`config.mk`:
```
export PLATFORM = asap7
export DESIGN_NAME = fetch_ctrl
export DESIGN_NICKNAME = d
export VERILOG_FILES = /design/src/rtl/fetch_ctrl.sv
export SDC_FILE = /design/constraint.sdc
export NUM_CORES = 1
export LEC_CHECK = 0
export ABC_AREA = 1
export BUFFER_PORTS_ARGS = -buffer_cell BUFx4_ASAP7_75t_R
export CAP_MARGIN = 20
export CORE_ASPECT_RATIO = 0.9
export CORE_MARGIN = 2
export CORE_UTILIZATION = 35
export CORNER = WC
export CTS_CLUSTER_SIZE = 40
export DETAILED_ROUTE_END_ITERATION = 10
export GPL_TIMING_DRIVEN = 0
export MAX_ROUTING_LAYER = M5
export SETUP_SLACK_MARGIN = 50.0
export SYNTH_ARGS = -nofsm -noshare
export SYNTH_HDL_FRONTEND = slang
export SYNTH_SLANG_ARGS = --single-unit
```
`constraint.sdc`:
```
# times in ps, capacitances in fF
create_clock -name clk -period 790 [get_ports clk]
set_input_delay 39.5 -clock clk [delete_from_list [all_inputs] [get_ports clk]]
set_output_delay 39.5 -clock clk [all_outputs]
set_load 10 [all_outputs]
```
`src/rtl/fetch_ctrl.sv`:
```
// Instruction-fetch sequencer: owns the PC, issues 1-cycle-latency memory reads and
// buffers returned words in a 2-entry FIFO presented to decode over valid/ready.
module fetch_ctrl #(
  parameter int          MEM_WIDTH  = 64,
  parameter int          DATA_WIDTH = 32,
  parameter logic [31:0] RESET_PC   = 32'd0
) (
  input  logic                  clk,
  input  logic                  rst_n,
  input  logic                  en,
  input  logic                  redirect_valid,
  input  logic [31:0]           redirect_pc,
  output logic [31:0]           mem_address,
  input  logic [DATA_WIDTH-1:0] mem_instruction,
  output logic                  out_valid,
  input  logic                  out_ready,
  output logic [DATA_WIDTH-1:0] out_instr,
  output logic [31:0]           out_pc,
  output logic                  halted
);

  localparam logic [0:0]  ST_RUN   = 1'b0;
  localparam logic [0:0]  ST_HALT  = 1'b1;
  localparam logic [31:0] LP_MEM_W = 32'(MEM_WIDTH);

  logic [0:0]                       r_state;
  logic [31:0]                      r_fetch_pc;
  logic                             r_inflight;
  logic [31:0]                      r_inflight_pc;
  logic [1:0][31:0]                 r_fifo_pc;
  logic [1:0][DATA_WIDTH-1:0]       r_fifo_ins;
  logic                             r_wptr;
  logic                             r_rptr;
  logic [1:0]                       r_count;

  logic [2:0] w_used;
  logic       w_pop_raw;
  logic       w_credit;
  logic       w_can;
  logic       w_in_range;
  logic       w_issue;
  logic       w_to_halt;
  logic       w_push;
  logic       w_pop;

  assign out_valid = (r_count != 2'd0);
  assign out_instr = r_fifo_ins[r_rptr];
  assign out_pc    = r_fifo_pc[r_rptr];
  assign halted    = (r_state == ST_HALT);
  assign mem_address = r_fetch_pc;

  // Credit counts the in-flight read as occupied; a same-cycle pop frees one slot.
  assign w_used     = {1'b0, r_count} + {2'b00, r_inflight};
  assign w_pop_raw  = out_valid && out_ready;
  assign w_credit   = (w_used < 3'd2) || ((w_used == 3'd2) && w_pop_raw);
  assign w_can      = (r_state == ST_RUN) && en && !redirect_valid && w_credit;
  assign w_in_range = (r_fetch_pc < LP_MEM_W);
  assign w_issue    = w_can && w_in_range;
  assign w_to_halt  = w_can && !w_in_range;
  assign w_push     = r_inflight && !redirect_valid;
  assign w_pop      = w_pop_raw && !redirect_valid;

  always_ff @(posedge clk) begin
    if (!rst_n) begin
      r_state       <= ST_RUN;
      r_fetch_pc    <= RESET_PC;
      r_inflight    <= 1'b0;
      r_inflight_pc <= 32'd0;
      r_fifo_pc     <= '0;
      r_fifo_ins    <= '0;
      r_wptr        <= 1'b0;
      r_rptr        <= 1'b0;
      r_count       <= 2'd0;
    end else if (redirect_valid) begin
      // Redirect kills the pending response and every buffered entry.
      r_fetch_pc <= redirect_pc;
      r_inflight <= 1'b0;
      r_wptr     <= 1'b0;
      r_rptr     <= 1'b0;
      r_count    <= 2'd0;
      r_state    <= (redirect_pc < LP_MEM_W) ? ST_RUN : ST_HALT;
    end else begin
      r_inflight <= w_issue;
      if (w_issue) begin
        r_inflight_pc <= r_fetch_pc;
        r_fetch_pc    <= r_fetch_pc + 32'd1;
      end
      if (w_to_halt) r_state <= ST_HALT;
      if (w_push) begin
        r_fifo_pc[r_wptr]  <= r_inflight_pc;
        r_fifo_ins[r_wptr] <= mem_instruction;
        r_wptr             <= ~r_wptr;
      end
      if (w_pop) r_rptr <= ~r_rptr;
      case ({w_push, w_pop})
        2'b10:   r_count <= r_count + 2'd1;
        2'b01:   r_count <= r_count - 2'd1;
        default: r_count <= r_count;
      endcase
    end
  end

  a_no_overflow: assert property (@(posedge clk) disable iff (!rst_n)
    !(w_push && !w_pop && (r_count == 2'd2)));

endmodule

```
==> Implementation_results.wiki, run 1 <==
{| class="wikitable"
! Metric !! Value
|-
| Detailed Place HPWL || 2580 um
|-
| Final setup vio count || 0
|-
| Total via count after detailed routing || 10,400
|-
| Synth-to-layout area growth || 23.1%
|-
| Share of the synthesized area in compound gates (AO/OA/AOI/OAI) || 19.5%
|-
| Most prevalent standard cell on the critical path || BUFx2_ASAP7_75t_R
|-
| Placeable Area || 412 um^2
|-
| Inserted Diodes || 0
|-
| Outcome || finished clean
|-
| FFs w/ async S/R, synth || 0%
|-
| Number of port buffers || 166
|-
| Number of fill cells || 2,069
|-
| Via count of the first global-routing pass || 9,710
|-
| Row Count || 71
|-
| Most common cell after layout, fill and taps aside || DFFHQNx1_ASAP7_75t_R
|-
| Delay contributed by the slowest stage of the critical path || 92 ps
|-
| Count of boundary I/O pins || 167
|-
| H-tree Lvls || 4
|-
| TritonRoute pass-1 iters || 4
|-
| Endpoint arrival time on the critical path || 492 ps
|-
| CTS Buf Count || 17
|-
| Worst-skew pair later-pin latency || 116 ps
|-
| Leakage dissipation || 2820 nW
|-
| Worst hold start || mem_instruction[8]
|-
| Simple-Gate Fraction of Synth Area || 24.9%
|-
| Critical path capture point || out_pc[6]
|-
| Maximum number of pins on one net before global-route repair || 19
|-
| Post-route antenna net violation count || 0
|-
| Kind of end point of the critical path || primary output
|-
| Slew Limit Fails || 0
|-
| Worst-path cell with the longest stage delay || DFFHQNx1_ASAP7_75t_R
|-
| Total count of hold-check failures in the final report || 0
|-
| Number of instances in the placed design || 1,494
|-
| Initial Util || 35.6%
|-
| Floorplan die height || 23.4 um
|-
| Launching element of the worst setup path || r_rptr
|-
| Global-route wire length before repair || 5280 um
|-
| Number of gates given a new drive strength after cts || 0
|-
| Die Span X || 25.6 um
|-
| Clock sink count || 198
|-
| Synth unique cells || 27
|-
| Ranking of synthesized cells by area || DFFHQNx1_ASAP7_75t_R, OA211x2_ASAP7_75t_R, NAND2x1_ASAP7_75t_R
|-
| Root buf cell || BUFx8_ASAP7_75t_R
|-
| Netlist Area Pre-Place || 147 um^2
|-
| Total wire length after detailed routing || 3500 um
|-
| Post-synthesis cell type with the largest combined area || DFFHQNx1_ASAP7_75t_R
|-
| Buffer and inverter count on the worst path || 3
|-
| Endpoint required time on the critical path || 751 ps
|-
| Power per cell area || 3030 nW/um^2
|-
| Routability cong. || 0.586
|-
| Post-layout total power || 0.000547 W
|-
| Setup TNS after final layout || 0 ps
|-
| Die outline area || 600 um^2
|-
| Synth Instances || 1,186
|-
| Total gr overflow || 0
|-
| Critical Path, Cell by Cell || BUFx2 -> BUFx2 -> NOR2x1 -> AO21x1 -> BUFx4
|-
| Parity-gate share of the synthesized area counting xor and xnor cells || 0.328%
|-
| Path type of the worst setup path || flop to primary output
|-
| Largest fanout on the critical path || 10
|-
| Number of DRC markers after the initial detailed-route iteration || 156
|-
| Final Skew || 9.47 ps
|-
| Critical R2R Capture || r_fifo_ins[8]
|-
| Hold Path Class || input pin to flop
|-
| Mapped Avg Cell Area || 0.124 um^2
|-
| Count of unresolved DRC violations after routing || 0
|-
| Post-synth top area share || 39.3%
|-
| Critical path depth in cells || 5
|-
| RSZ-0062 raised after global routing || false
|-
| Global-route total usage across every layer || 9.05%
|-
| Largest family of logic cells by synthesized area || simple AND/OR/NAND/NOR gates
|-
| Fraction of layout cells with a size suffix above 1 || 43.3%
|-
| CTS clk-pin slew, worst paths || 24 ps
|-
| Most frequent cells in the layout || DFFHQNx1_ASAP7_75t_R, BUFx2_ASAP7_75t_R, BUFx4_ASAP7_75t_R
|-
| Post-Syn Nets || 1,255
|-
| Max_slew headroom || 59.9%
|-
| Via/cell ratio || 6.60
|-
| Number of nets in the layout || 1,491
|-
| Clock tree from TritonCTS || done
|-
| Yosys Warn Count || 1
|-
| Final std cell area, no fill || 181 um^2
|-
| Non-filler instance count after layout || 1,577
|-
| Sort of element at the start of the critical path || flop
|-
| Number of max-capacitance violations reported || 0
|-
| Critical path's top delay family || buffers and inverters
|-
| Post-detailed-route wirelength per cell || 2.22 um
|-
| Number of synthesized register bits || 198
|-
| Minimum setup slack among reg-to-reg paths || 368 ps
|-
| R2r startpoint || r_inflight
|-
| Flip-flop cell with the highest count after synthesis || DFFHQNx1_ASAP7_75t_R
|-
| Least-Margin Pin Slew || 128 ps
|-
| Post-route clock period utilization || 67.3%
|-
| Adder-cell area share of the yosys netlist || 0%
|-
| Minimum period implied by the final worst setup slack || 531 ps
|-
| Reg2reg path depth || 6
|-
| Worst-case clock buffer depth || 2
|-
| Placed cell area || 168 um^2
|-
| Maximum clock frequency || 1.88 GHz
|-
| Proportion of synthesized chip area in sequential cells || 39.3%
|-
| Highest ir drop seen on vdd || 1.79 mV
|}
cells in the mapped netlist (all sizes together), types with 12 or more instances:
master,count
BUF,209
DFFHQN,198
NAND2,163
INV,138
OA211,130
NOR2,95
AO21,71
AOI21,42
NAND3,36
OR3,34
AND3,24
OAI21,18
AND2,12
sequential cells by signal, indices dropped and copies added (netlist names):
register	count
r_wptr	1
r_fifo_ins	64
halted	1
r_fifo_pc	64
r_rptr	1
mem_address	32
r_inflight_pc	32
r_count	2
r_inflight	1
worst min path at each step:
stage                             to  slack, ps  depth (start not counted)
global placement    r_inflight_pc[2]         87                          1
floorplan            mem_address[10]         51                          2
finish                r_fifo_ins[40]         10                          3
detailed placement  r_inflight_pc[2]         88                          1
global route          r_fifo_ins[42]          4                          3
CTS                   r_fifo_ins[47]          2                          3
where the power goes:
part	leakage, nW	internal, W	switching, W	total, W
Combinational	2140	0.0000207	0.0000285	0.0000513
Clock	168	0.000153	0.000103	0.000256
Sequential	503	0.000237	0.00000226	0.000239
Total	2820	0.000411	0.000134	0.000547
routing by layer:
layer	global-route usage [%]	vias up	routed length [um]
M7	-	-	0
M6	-	0	0
M5	1.44	0	87
M4	3.63	91	357
M3	13.3	458	1600
M2	15.6	5661	1460
M1	-	4192	-
through the flow:
step                hold WS [ps]  util, %  worst slack [ps]
finish                      9.56     43.9               259
global placement            86.6     40.8               367
detailed placement          87.8     40.8               365
global route                3.95     43.9               237
CTS                         1.73     43.9               250
floorplan                   50.7        -               393
area by class of cell:
| type | instances | area, um^2 | share of cell area, % |
|---|---|---|---|
| plain buffers | 209 | 17.4 | 9.65 |
| clock buffers | 23 | 6.87 | 3.80 |
| clock inverters | 9 | 2.19 | 1.21 |
| inverters | 138 | 6.05 | 3.35 |
| multi-input cells | 641 | 65.6 | 36.3 |
| flip-flops and latches | 198 | 57.7 | 31.9 |
| well taps | 142 | 4.14 | 2.29 |
| repair buffers | 217 | 20.7 | 11.4 |
worst reg2reg max path, stage by stage, from the launching register on:
cell and delay (ps):
DFFHQNx1_ASAP7_75t_R 100, NOR2x1_ASAP7_75t_R 59, AND2x4_ASAP7_75t_R 53, BUFx3_ASAP7_75t_R 50
BUFx2_ASAP7_75t_R 62, OA211x2_ASAP7_75t_R 51, BUFx2_ASAP7_75t_R 27
cell families (layout without fill, tap and decap cells):
kind of cell | count (synthesis) | in the layout
AND/OR/NAND/NOR | 375 | 375
buffers and inverters | 347 | 596
AO/OA/AOI/OAI | 263 | 263
XOR/XNOR | 3 | 3
flip-flops | 198 | 198
repair_timing:
action,CTS,global route
hold endpoints to repair,27,0
hold buffers,51,0
endpoints found under the setup margin,0,0
setup buffers,0,0
Power figures use the tool's default switching activity.
==> run 2, diff against run 1 <==
- clock period: 790 -> 440 ps (I/O delays scaled with it)
==> run 2 against run 1 <==
  * Total power is 80% higher
  * Highest routed layer unchanged
  * Global-route usage rose by 0.50 points
  * Cell area rose by 13%
  * First-iteration DRC count grew 58%
  * Via count rose by 4.5%
  * Utilization grew 5.5 points
  * Die area unchanged
  * Non-clock buffer count grew 108
  * Final cell count grew 6.8%
  * Register-to-register slack got worse by 340 ps
  * Clock-buffer cell count fell by 3
==> Implementation_results.wiki, run 2 (synthesized netlist as in run 1, its figures left out) <==
{| class="wikitable"
! Metric !! Value
|-
| Total via count after detailed routing || 10,900 (was 10,400)
|-
| Detailed Place HPWL || 2590 um (was 2580 um)
|-
| CTS Buf Count || 17 (unchanged)
|-
| RSZ-0062 raised after global routing || true (was false)
|-
| Most prevalent standard cell on the critical path || BUFx12f_ASAP7_75t_R (was BUFx2_ASAP7_75t_R)
|-
| Synth-to-layout area growth || 38.5% (was 23.1%)
|-
| Placed cell area || 168 um^2 (about the same)
|-
| Largest fanout on the critical path || 6 (was 10)
|-
| Post-detailed-route wirelength per cell || 2.19 um (was 2.22 um)
|-
| TritonRoute pass-1 iters || 4 (unchanged)
|-
| Buffer and inverter count on the worst path || 4 (was 3)
|-
| Worst-path cell with the longest stage delay || DFFHQNx1_ASAP7_75t_R (unchanged)
|-
| Reg2reg path depth || 10 (was 6)
|-
| Outcome || finished clean (unchanged)
|-
| Fraction of layout cells with a size suffix above 1 || 51.6% (was 43.3%)
|-
| Root buf cell || BUFx8_ASAP7_75t_R (unchanged)
|-
| Top Registers || r_fifo_ins: 64 flops, r_fifo_pc: 64 flops (unchanged)
|-
| Clock sink count || 198 (unchanged)
|-
| Most common cell after layout, fill and taps aside || BUFx2_ASAP7_75t_R (was DFFHQNx1_ASAP7_75t_R)
|-
| Maximum clock frequency || 2.32 GHz
|-
| Critical Path, Cell by Cell || BUFx3 -> BUFx12f -> BUFx12f -> NOR2x2 -> AO21x1 -> BUFx6f (was BUFx2 -> BUFx2 -> NOR2x1 -> AO21x1 -> BUFx4)
|-
| Total count of hold-check failures in the final report || 0 (unchanged)
|-
| Placeable Area || 412 um^2 (unchanged)
|-
| Worst hold stages || 6 (was 3)
|-
| Via count of the first global-routing pass || 10,300 (was 9,710)
|-
| Endpoint required time on the critical path || 418 ps (was 751 ps)
|-
| Critical path's top delay family || buffers and inverters (unchanged)
|-
| Delay contributed by the slowest stage of the critical path || 87 ps (was 92 ps)
|-
| Post-route clock period utilization || 98.0%
|-
| Final Skew || 10.6 ps (was 9.47 ps)
|-
| Endpoint arrival time on the critical path || 409 ps (was 492 ps)
|-
| Hold Path Class || input pin to flop (unchanged)
|-
| Via/cell ratio || 6.45 (was 6.60)
|-
| Routability cong. || 0.589 (was 0.586)
|-
| Path type of the worst setup path || flop to primary output (unchanged)
|-
| Final setup vio count || 0 (unchanged)
|-
| H-tree Lvls || 4 (unchanged)
|-
| CTS clk-pin slew, worst paths || 23 ps (was 24 ps)
|-
| Die outline area || 600 um^2 (unchanged)
|-
| Sort of element at the start of the critical path || flop (unchanged)
|-
| Global-route total usage across every layer || 9.55% (was 9.05%)
|-
| Total gr overflow || 0 (unchanged)
|-
| Kind of end point of the critical path || primary output (unchanged)
|-
| Floorplan die height || 23.4 um (unchanged)
|-
| Number of fill cells || 2,048 (was 2,069)
|-
| Highest ir drop seen on vdd || 3.12 mV (was 1.79 mV)
|-
| Leakage dissipation || 3420 nW (was 2820 nW)
|-
| Maximum number of pins on one net before global-route repair || 20 (was 19)
|-
| Worst setup margin || 8.66 ps (was 259 ps)
|-
| WHS || 5.24 ps (was 9.56 ps)
|-
| Slew Limit Fails || 0 (unchanged)
|-
| Post-route antenna net violation count || 0 (unchanged)
|-
| Number of nets in the layout || 1,599 (was 1,491)
|-
| Row Count || 71 (unchanged)
|-
| Most frequent cells in the layout || BUFx2_ASAP7_75t_R, DFFHQNx1_ASAP7_75t_R, NAND2x1_ASAP7_75t_R (was DFFHQNx1_ASAP7_75t_R, BUFx2_ASAP7_75t_R, BUFx4_ASAP7_75t_R)
|-
| Critical path depth in cells || 6 (was 5)
|-
| Setup TNS after final layout || 0 ps (unchanged)
|-
| Worst-skew pair later-pin latency || 119 ps (was 116 ps)
|-
| Clock tree from TritonCTS || done (unchanged)
|-
| Least-Margin Pin Slew || 189 ps (was 128 ps)
|-
| Number of max-capacitance violations reported || 0 (unchanged)
|-
| Power per cell area || 4840 nW/um^2 (was 3030 nW/um^2)
|-
| Post-layout total power || 0.000984 W (was 0.000547 W)
|-
| Max_slew headroom || 41.1% (was 59.9%)
|-
| Initial Util || 35.6% (unchanged)
|-
| Total wire length after detailed routing || 3680 um (was 3500 um)
|-
| Minimum period implied by the final worst setup slack || 431 ps
|-
| Die Span X || 25.6 um (unchanged)
|-
| Worst-case clock buffer depth || 2 (unchanged)
|-
| Global-route wire length before repair || 5560 um (was 5280 um)
|-
| Final std cell area, no fill || 203 um^2 (was 181 um^2)
|-
| Number of port buffers || 166 (unchanged)
|-
| Count of boundary I/O pins || 167 (unchanged)
|-
| Pre-CTS setup slack || 13.3 ps (was 365 ps)
|-
| Number of DRC markers after the initial detailed-route iteration || 246 (was 156)
|-
| Count of unresolved DRC violations after routing || 0 (unchanged)
|-
| Inserted Diodes || 0 (unchanged)
|}
## run 2: cell count changes in the layout (fill, tap and decap cells not counted), moves of 6 or more
cell and delta:
NOR2x2_ASAP7_75t_R +30, NAND3x2_ASAP7_75t_R +29, BUFx6f_ASAP7_75t_R +80, BUFx4f_ASAP7_75t_R +7, BUFx3_ASAP7_75t_R +6, NOR2x1_ASAP7_75t_R -30
BUFx12f_ASAP7_75t_R +25, BUFx4_ASAP7_75t_R -66, NAND3x1_ASAP7_75t_R -29, BUFx2_ASAP7_75t_R +55
## run 2: final cells by class
type                    instances  area [um^2]  area share, %
multi-input cells             641         71.4           35.1
flip-flops and latches        198         57.7           28.4
repair buffers                325         34.3           16.9
plain buffers                 209         20.7           10.2
clock buffers                  20         6.15           3.02
inverters                     138         6.11           3.00
well taps                     142         4.14           2.04
clock inverters                12         2.83           1.39
## run 2: power breakdown
group	switching [W]	internal [W]
registers	0.00000352	0.000425
logic	0.0000585	0.0000469
clock network	0.000193	0.000254
## run 2: timing repair
| action | CTS | global route |
|---|---|---|
| cloned | 7 | 5 |
| endpoints found under the setup margin | 241 | 226 |
| gates resized for setup | 229 | 98 |
| hold endpoints to repair | 61 | 0 |
| setup buffers | 34 | 7 |
| pin swaps | 13 | 38 |
| hold buffers | 106 | 0 |
## run 2: path summary, 6_finish.rpt
| check | start | end | slack (ps) |
|---|---|---|---|
| max | r_rptr | out_pc[7] | 9 |
| min | redirect_pc[5] | mem_address[5] | 5 |
| max reg2reg | r_count[1] | mem_address[18] | 26 |
| min reg2reg | r_inflight_pc[5] | r_inflight_pc[5] | 87 |
## run 2: worst register-to-register path, delay by kind of cell, from the launching register on
family / cells / stage delay, ps
flip-flops: 1 / 103
AND/OR/NAND/NOR: 4 / 105
AO/OA/AOI/OAI: 2 / 31
buffers and inverters: 4 / 146
## run 2: per-stage QoR
step / util [%] / cells
4_1_cts: 47.7 / 1673
3_5_place_dp: 40.8 / 1494
3_3_place_gp: 40.8 / 1494
5_1_grt: 49.4 / 1685
2_1_floorplan: - / 1186
6_report: 49.4 / 1685
## run 2: layer usage
metal / routed length [um] / vias to the layer above / share of wire (%) / global-route usage, %
M1: - / 4383 / - / -
M2: 1510 / 5915 / 41 / 16.6
M3: 1690 / 472 / 46 / 14.1
M4: 367 / 95 / 10 / 3.52
M5: 115 / 0 / 3.1 / 1.76
M6: 0 / 0 / 0 / -
M7: 0 / - / 0 / -
==> run 3, diff against run 2 <==
- ABC_AREA: 1 -> default
==> run 3 against run 2 <==
  * The run now ends with setup timing unresolved
  * Total power fell by 11%
  * Clock power fell by 19%
  * Worst setup slack got worse by 15 ps
  * Clock skew rose by 0.86 ps
  * Largest power group is now registers
  * Clock-buffer cell count rose by 1
  * Fmax fell by 3.4%
  * Critical path type unchanged
  * Routed wire length fell by 9.4%
==> Implementation_results.wiki, run 3 <==
{| class="wikitable"
! Metric !! Value
|-
| Final core utilization || 46.8% (was 49.4%)
|-
| Count of unresolved DRC violations after routing || 0 (unchanged)
|-
| Placed cell area || 159 um^2 (was 168 um^2)
|-
| Flip-flop cell with the highest count after synthesis || DFFHQNx1_ASAP7_75t_R (unchanged)
|-
| Synth Instances || 1,122 (was 1,186)
|-
| Synth unique cells || 28 (was 27)
|-
| Outcome || complete, but fails checks (was finished clean)
|-
| Final Skew || 11.5 ps (was 10.6 ps)
|-
| Leakage dissipation || 3200 nW (was 3420 nW)
|-
| Hold Path Class || input pin to flop (unchanged)
|-
| Total wire length after detailed routing || 3340 um (was 3680 um)
|-
| Total gr overflow || 0 (unchanged)
|-
| Worst hold start || redirect_pc[24] (was redirect_pc[5])
|-
| CTS Buf Count || 17 (unchanged)
|-
| Post-route antenna net violation count || 0 (unchanged)
|-
| Number of max-capacitance violations reported || 0 (unchanged)
|-
| Fraction of layout cells with a size suffix above 1 || 57.2% (was 51.6%)
|-
| Number of nets in the layout || 1,490 (was 1,599)
|-
| Endpoint required time on the critical path || 418 ps (about the same)
|-
| Number of DRC markers after the initial detailed-route iteration || 213 (was 246)
|-
| Worst-skew pair later-pin latency || 131 ps (was 119 ps)
|-
| Count of boundary I/O pins || 167 (unchanged)
|-
| M3 wire len || 1520 um (was 1690 um)
|-
| Yosys Warn Count || 1 (unchanged)
|-
| RSZ-0062 raised after global routing || true (unchanged)
|-
| Root buf cell || BUFx4_ASAP7_75t_R (was BUFx8_ASAP7_75t_R)
|-
| Proportion of synthesized chip area in sequential cells || 41.9% (was 39.3%)
|-
| Path type of the worst setup path || flop to primary output (unchanged)
|-
| Final std cell area, no fill || 182 um^2 (was 203 um^2)
|-
| Initial Util || 35.5% (was 35.6%)
|-
| Final setup vio count || 34 (was 0)
|-
| Clock sink count || 198 (unchanged)
|-
| Most common cell after layout, fill and taps aside || BUFx2_ASAP7_75t_R (unchanged)
|-
| Most frequent cells in the layout || BUFx2_ASAP7_75t_R, DFFHQNx1_ASAP7_75t_R, NAND2x1_ASAP7_75t_R (unchanged)
|-
| Highest ir drop seen on vdd || 2.27 mV (was 3.12 mV)
|-
| Setup TNS after final layout || -108 ps (was 0 ps)
|-
| Placeable Area || 388 um^2 (was 412 um^2)
|-
| CTS clk-pin slew, worst paths || 28 ps (was 23 ps)
|-
| Synth-to-layout area growth || 31.9% (was 38.5%)
|-
| Ranking of synthesized cells by area || DFFHQNx1_ASAP7_75t_R, NAND2x1_ASAP7_75t_R, OA211x2_ASAP7_75t_R (was DFFHQNx1_ASAP7_75t_R, OA211x2_ASAP7_75t_R, NAND2x1_ASAP7_75t_R)
|-
| TritonRoute pass-1 iters || 4 (unchanged)
|-
| Via count of the first global-routing pass || 9,311 (was 10,300)
|-
| Failing checks || setup timing
|-
| FFs w/ async S/R, synth || 0% (unchanged)
|-
| Netlist Area Pre-Place || 138 um^2 (was 147 um^2)
|-
| Number of synthesized register bits || 198 (unchanged)
|-
| R2r startpoint || mem_address[11] (was r_count[1])
|-
| Most instantiated cells after synthesis || BUFx2_ASAP7_75t_R, NAND2x1_ASAP7_75t_R, DFFHQNx1_ASAP7_75t_R, OA211x2_ASAP7_75t_R, INVx1_ASAP7_75t_R (was DFFHQNx1_ASAP7_75t_R, NAND2x1_ASAP7_75t_R, BUFx2_ASAP7_75t_R, INVx1_ASAP7_75t_R, OA211x2_ASAP7_75t_R)
|-
| Row Count || 69 (was 71)
|-
| Number of fill cells || 1,969 (was 2,048)
|-
| Least-Margin Pin Slew || 92.5 ps (was 189 ps)
|-
| H-tree Lvls || 4 (unchanged)
|-
| Slew Limit Fails || 0 (unchanged)
|-
| Floorplan die height || 22.8 um (was 23.4 um)
|-
| Global-route wire length before repair || 4990 um (was 5560 um)
|-
| Minimum period implied by the final worst setup slack || 446 ps (was 431 ps)
|-
| Sort of element at the start of the critical path || flop (unchanged)
|-
| Global-route total usage across every layer || 8.93% (was 9.55%)
|-
| Wire length on M4 || 326 um (was 367 um)
|-
| Post-layout total power || 0.000877 W (was 0.000984 W)
|-
| Maximum clock frequency || 2.24 GHz (was 2.32 GHz)
|-
| Largest fanout on the critical path || 10 (was 6)
|-
| Die Span X || 24.9 um (was 25.6 um)
|-
| Max_slew headroom || 71.1% (was 41.1%)
|-
| Post-synth top area share || 41.9% (was 39.3%)
|-
| Endpoint arrival time on the critical path || 424 ps (was 409 ps)
|-
| Detailed Place HPWL || 2380 um (was 2590 um)
|-
| Post-synthesis cell type with the largest combined area || DFFHQNx1_ASAP7_75t_R (unchanged)
|-
| Post-Syn Nets || 1,191 (was 1,255)
|-
| Worst setup margin || -6.34 ps (was 8.66 ps)
|-
| Via/cell ratio || 6.36 (was 6.45)
|-
| Number of port buffers || 165 (was 166)
|-
| Kind of end point of the critical path || primary output (unchanged)
|-
| Maximum number of pins on one net before global-route repair || 20 (unchanged)
|-
| Mapped Avg Cell Area || 0.123 um^2 (was 0.124 um^2)
|-
| Power per cell area || 4830 nW/um^2 (was 4840 nW/um^2)
|-
| M2 wire length || 1420 um (was 1510 um)
|-
| Top Registers || r_fifo_ins: 64 flops, r_fifo_pc: 64 flops (unchanged)
|-
| Inserted Diodes || 0 (unchanged)
|-
| Total via count after detailed routing || 10,000 (was 10,900)
|-
| Most repeated cell in the gate-level netlist after synthesis || BUFx2_ASAP7_75t_R (was DFFHQNx1_ASAP7_75t_R)
|-
| Total count of hold-check failures in the final report || 0 (unchanged)
|-
| Launching element of the worst setup path || r_rptr (unchanged)
|-
| Post-route clock period utilization || 101% (was 98.0%)
|-
| Worst-case clock buffer depth || 2 (unchanged)
|-
| Clock tree from TritonCTS || done (unchanged)
|-
| Die outline area || 569 um^2 (was 600 um^2)
|-
| Post-detailed-route wirelength per cell || 2.12 um (was 2.19 um)
|-
| Routability cong. || 0.587 (was 0.589)
|}
==> run 3: cell count changes in the layout (fill, tap and decap cells not counted), moves of 14 or more <==
cell / change
BUFx16f_ASAP7_75t_R: -16
BUFx10_ASAP7_75t_R: +14
BUFx2_ASAP7_75t_R: +20
OA21x2_ASAP7_75t_R: +67
BUFx12f_ASAP7_75t_R: -16
NOR2x1_ASAP7_75t_R: -55
NAND3x2_ASAP7_75t_R: -30
AND2x2_ASAP7_75t_R: +41
AOI21x1_ASAP7_75t_R: -40
OR3x1_ASAP7_75t_R: -24
BUFx3_ASAP7_75t_R: -48
AO21x1_ASAP7_75t_R: -44
NAND2x1_ASAP7_75t_R: +41
OAI21x1_ASAP7_75t_R: -18
==> run 3: final cells by class <==
cell class | count | area [um^2] | share of cell area, %
Sequential cell | 198 | 57.7 | 31.8
Tap cell | 138 | 4.02 | 2.21
Clock buffer | 21 | 4.43 | 2.44
Clock inverter | 11 | 3.00 | 1.65
Timing Repair Buffer | 280 | 29.5 | 16.2
Buffer | 211 | 18.8 | 10.3
Inverter | 136 | 5.95 | 3.27
Multi-Input combinational cell | 577 | 58.4 | 32.1
==> run 3: path summary, 6_finish.rpt <==
check	to	slack (ps)	cells after the start
setup / recovery	out_instr[22]	-6	5
hold / removal	mem_address[24]	8	4
setup reg to reg	r_inflight_pc[28]	12	9
hold reg to reg	r_inflight_pc[9]	79	1
==> run 3: cell families (layout without fill, tap and decap cells) <==
group,after synthesis,count (layout),share of synthesized area [%]
simple gates,334,334,22.5
buf+inv,347,659,16.2
compound gates,240,240,19.1
xor+xnor,3,3,0.349
flops,198,198,41.9
==> run 3: worst max-delay path, stage by stage (launching register included) <==
cell	delay [ps]
DFFHQNx1_ASAP7_75t_R	107
BUFx6f_ASAP7_75t_R	52
BUFx12f_ASAP7_75t_R	38
NAND2x1_ASAP7_75t_R	20
OA21x2_ASAP7_75t_R	37
BUFx6f_ASAP7_75t_R	35
==> run 3: report_power, final <==
part	switching [W]	internal, W
clock network	0.000177	0.000183
logic	0.0000434	0.0000450
registers	0.00000298	0.000423
==> run 3: routing by layer <==
metal / global-route usage, % / share of wire [%] / vias up
M7: - / 0 / -
M4: 2.83 / 9.8 / 79
M1: - / - / 4082
M5: 1.47 / 2.1 / 0
M2: 16.2 / 43 / 5385
M3: 13.0 / 45 / 459
M6: - / 0 / 0
==> run 3: metrics by stage <==
step                      hold WS [ps]  instances  setup WS (ps)
after floorplan                   50.0       1122           32.5
after global placement            79.4       1425           10.0
after detailed placement          79.0       1425           8.00
after CTS                         1.70       1555          -19.2
after global routing             0.172       1572          -27.5
final                             8.07       1572          -6.34
==> run 3: what timing repair did <==
action,CTS,global route
endpoints found under the hold margin,100,15
endpoints found under the setup margin,224,224
resized for setup,113,137
pin swaps,10,3
setup buffers,21,5
hold buffers,74,11
gates cloned,3,1
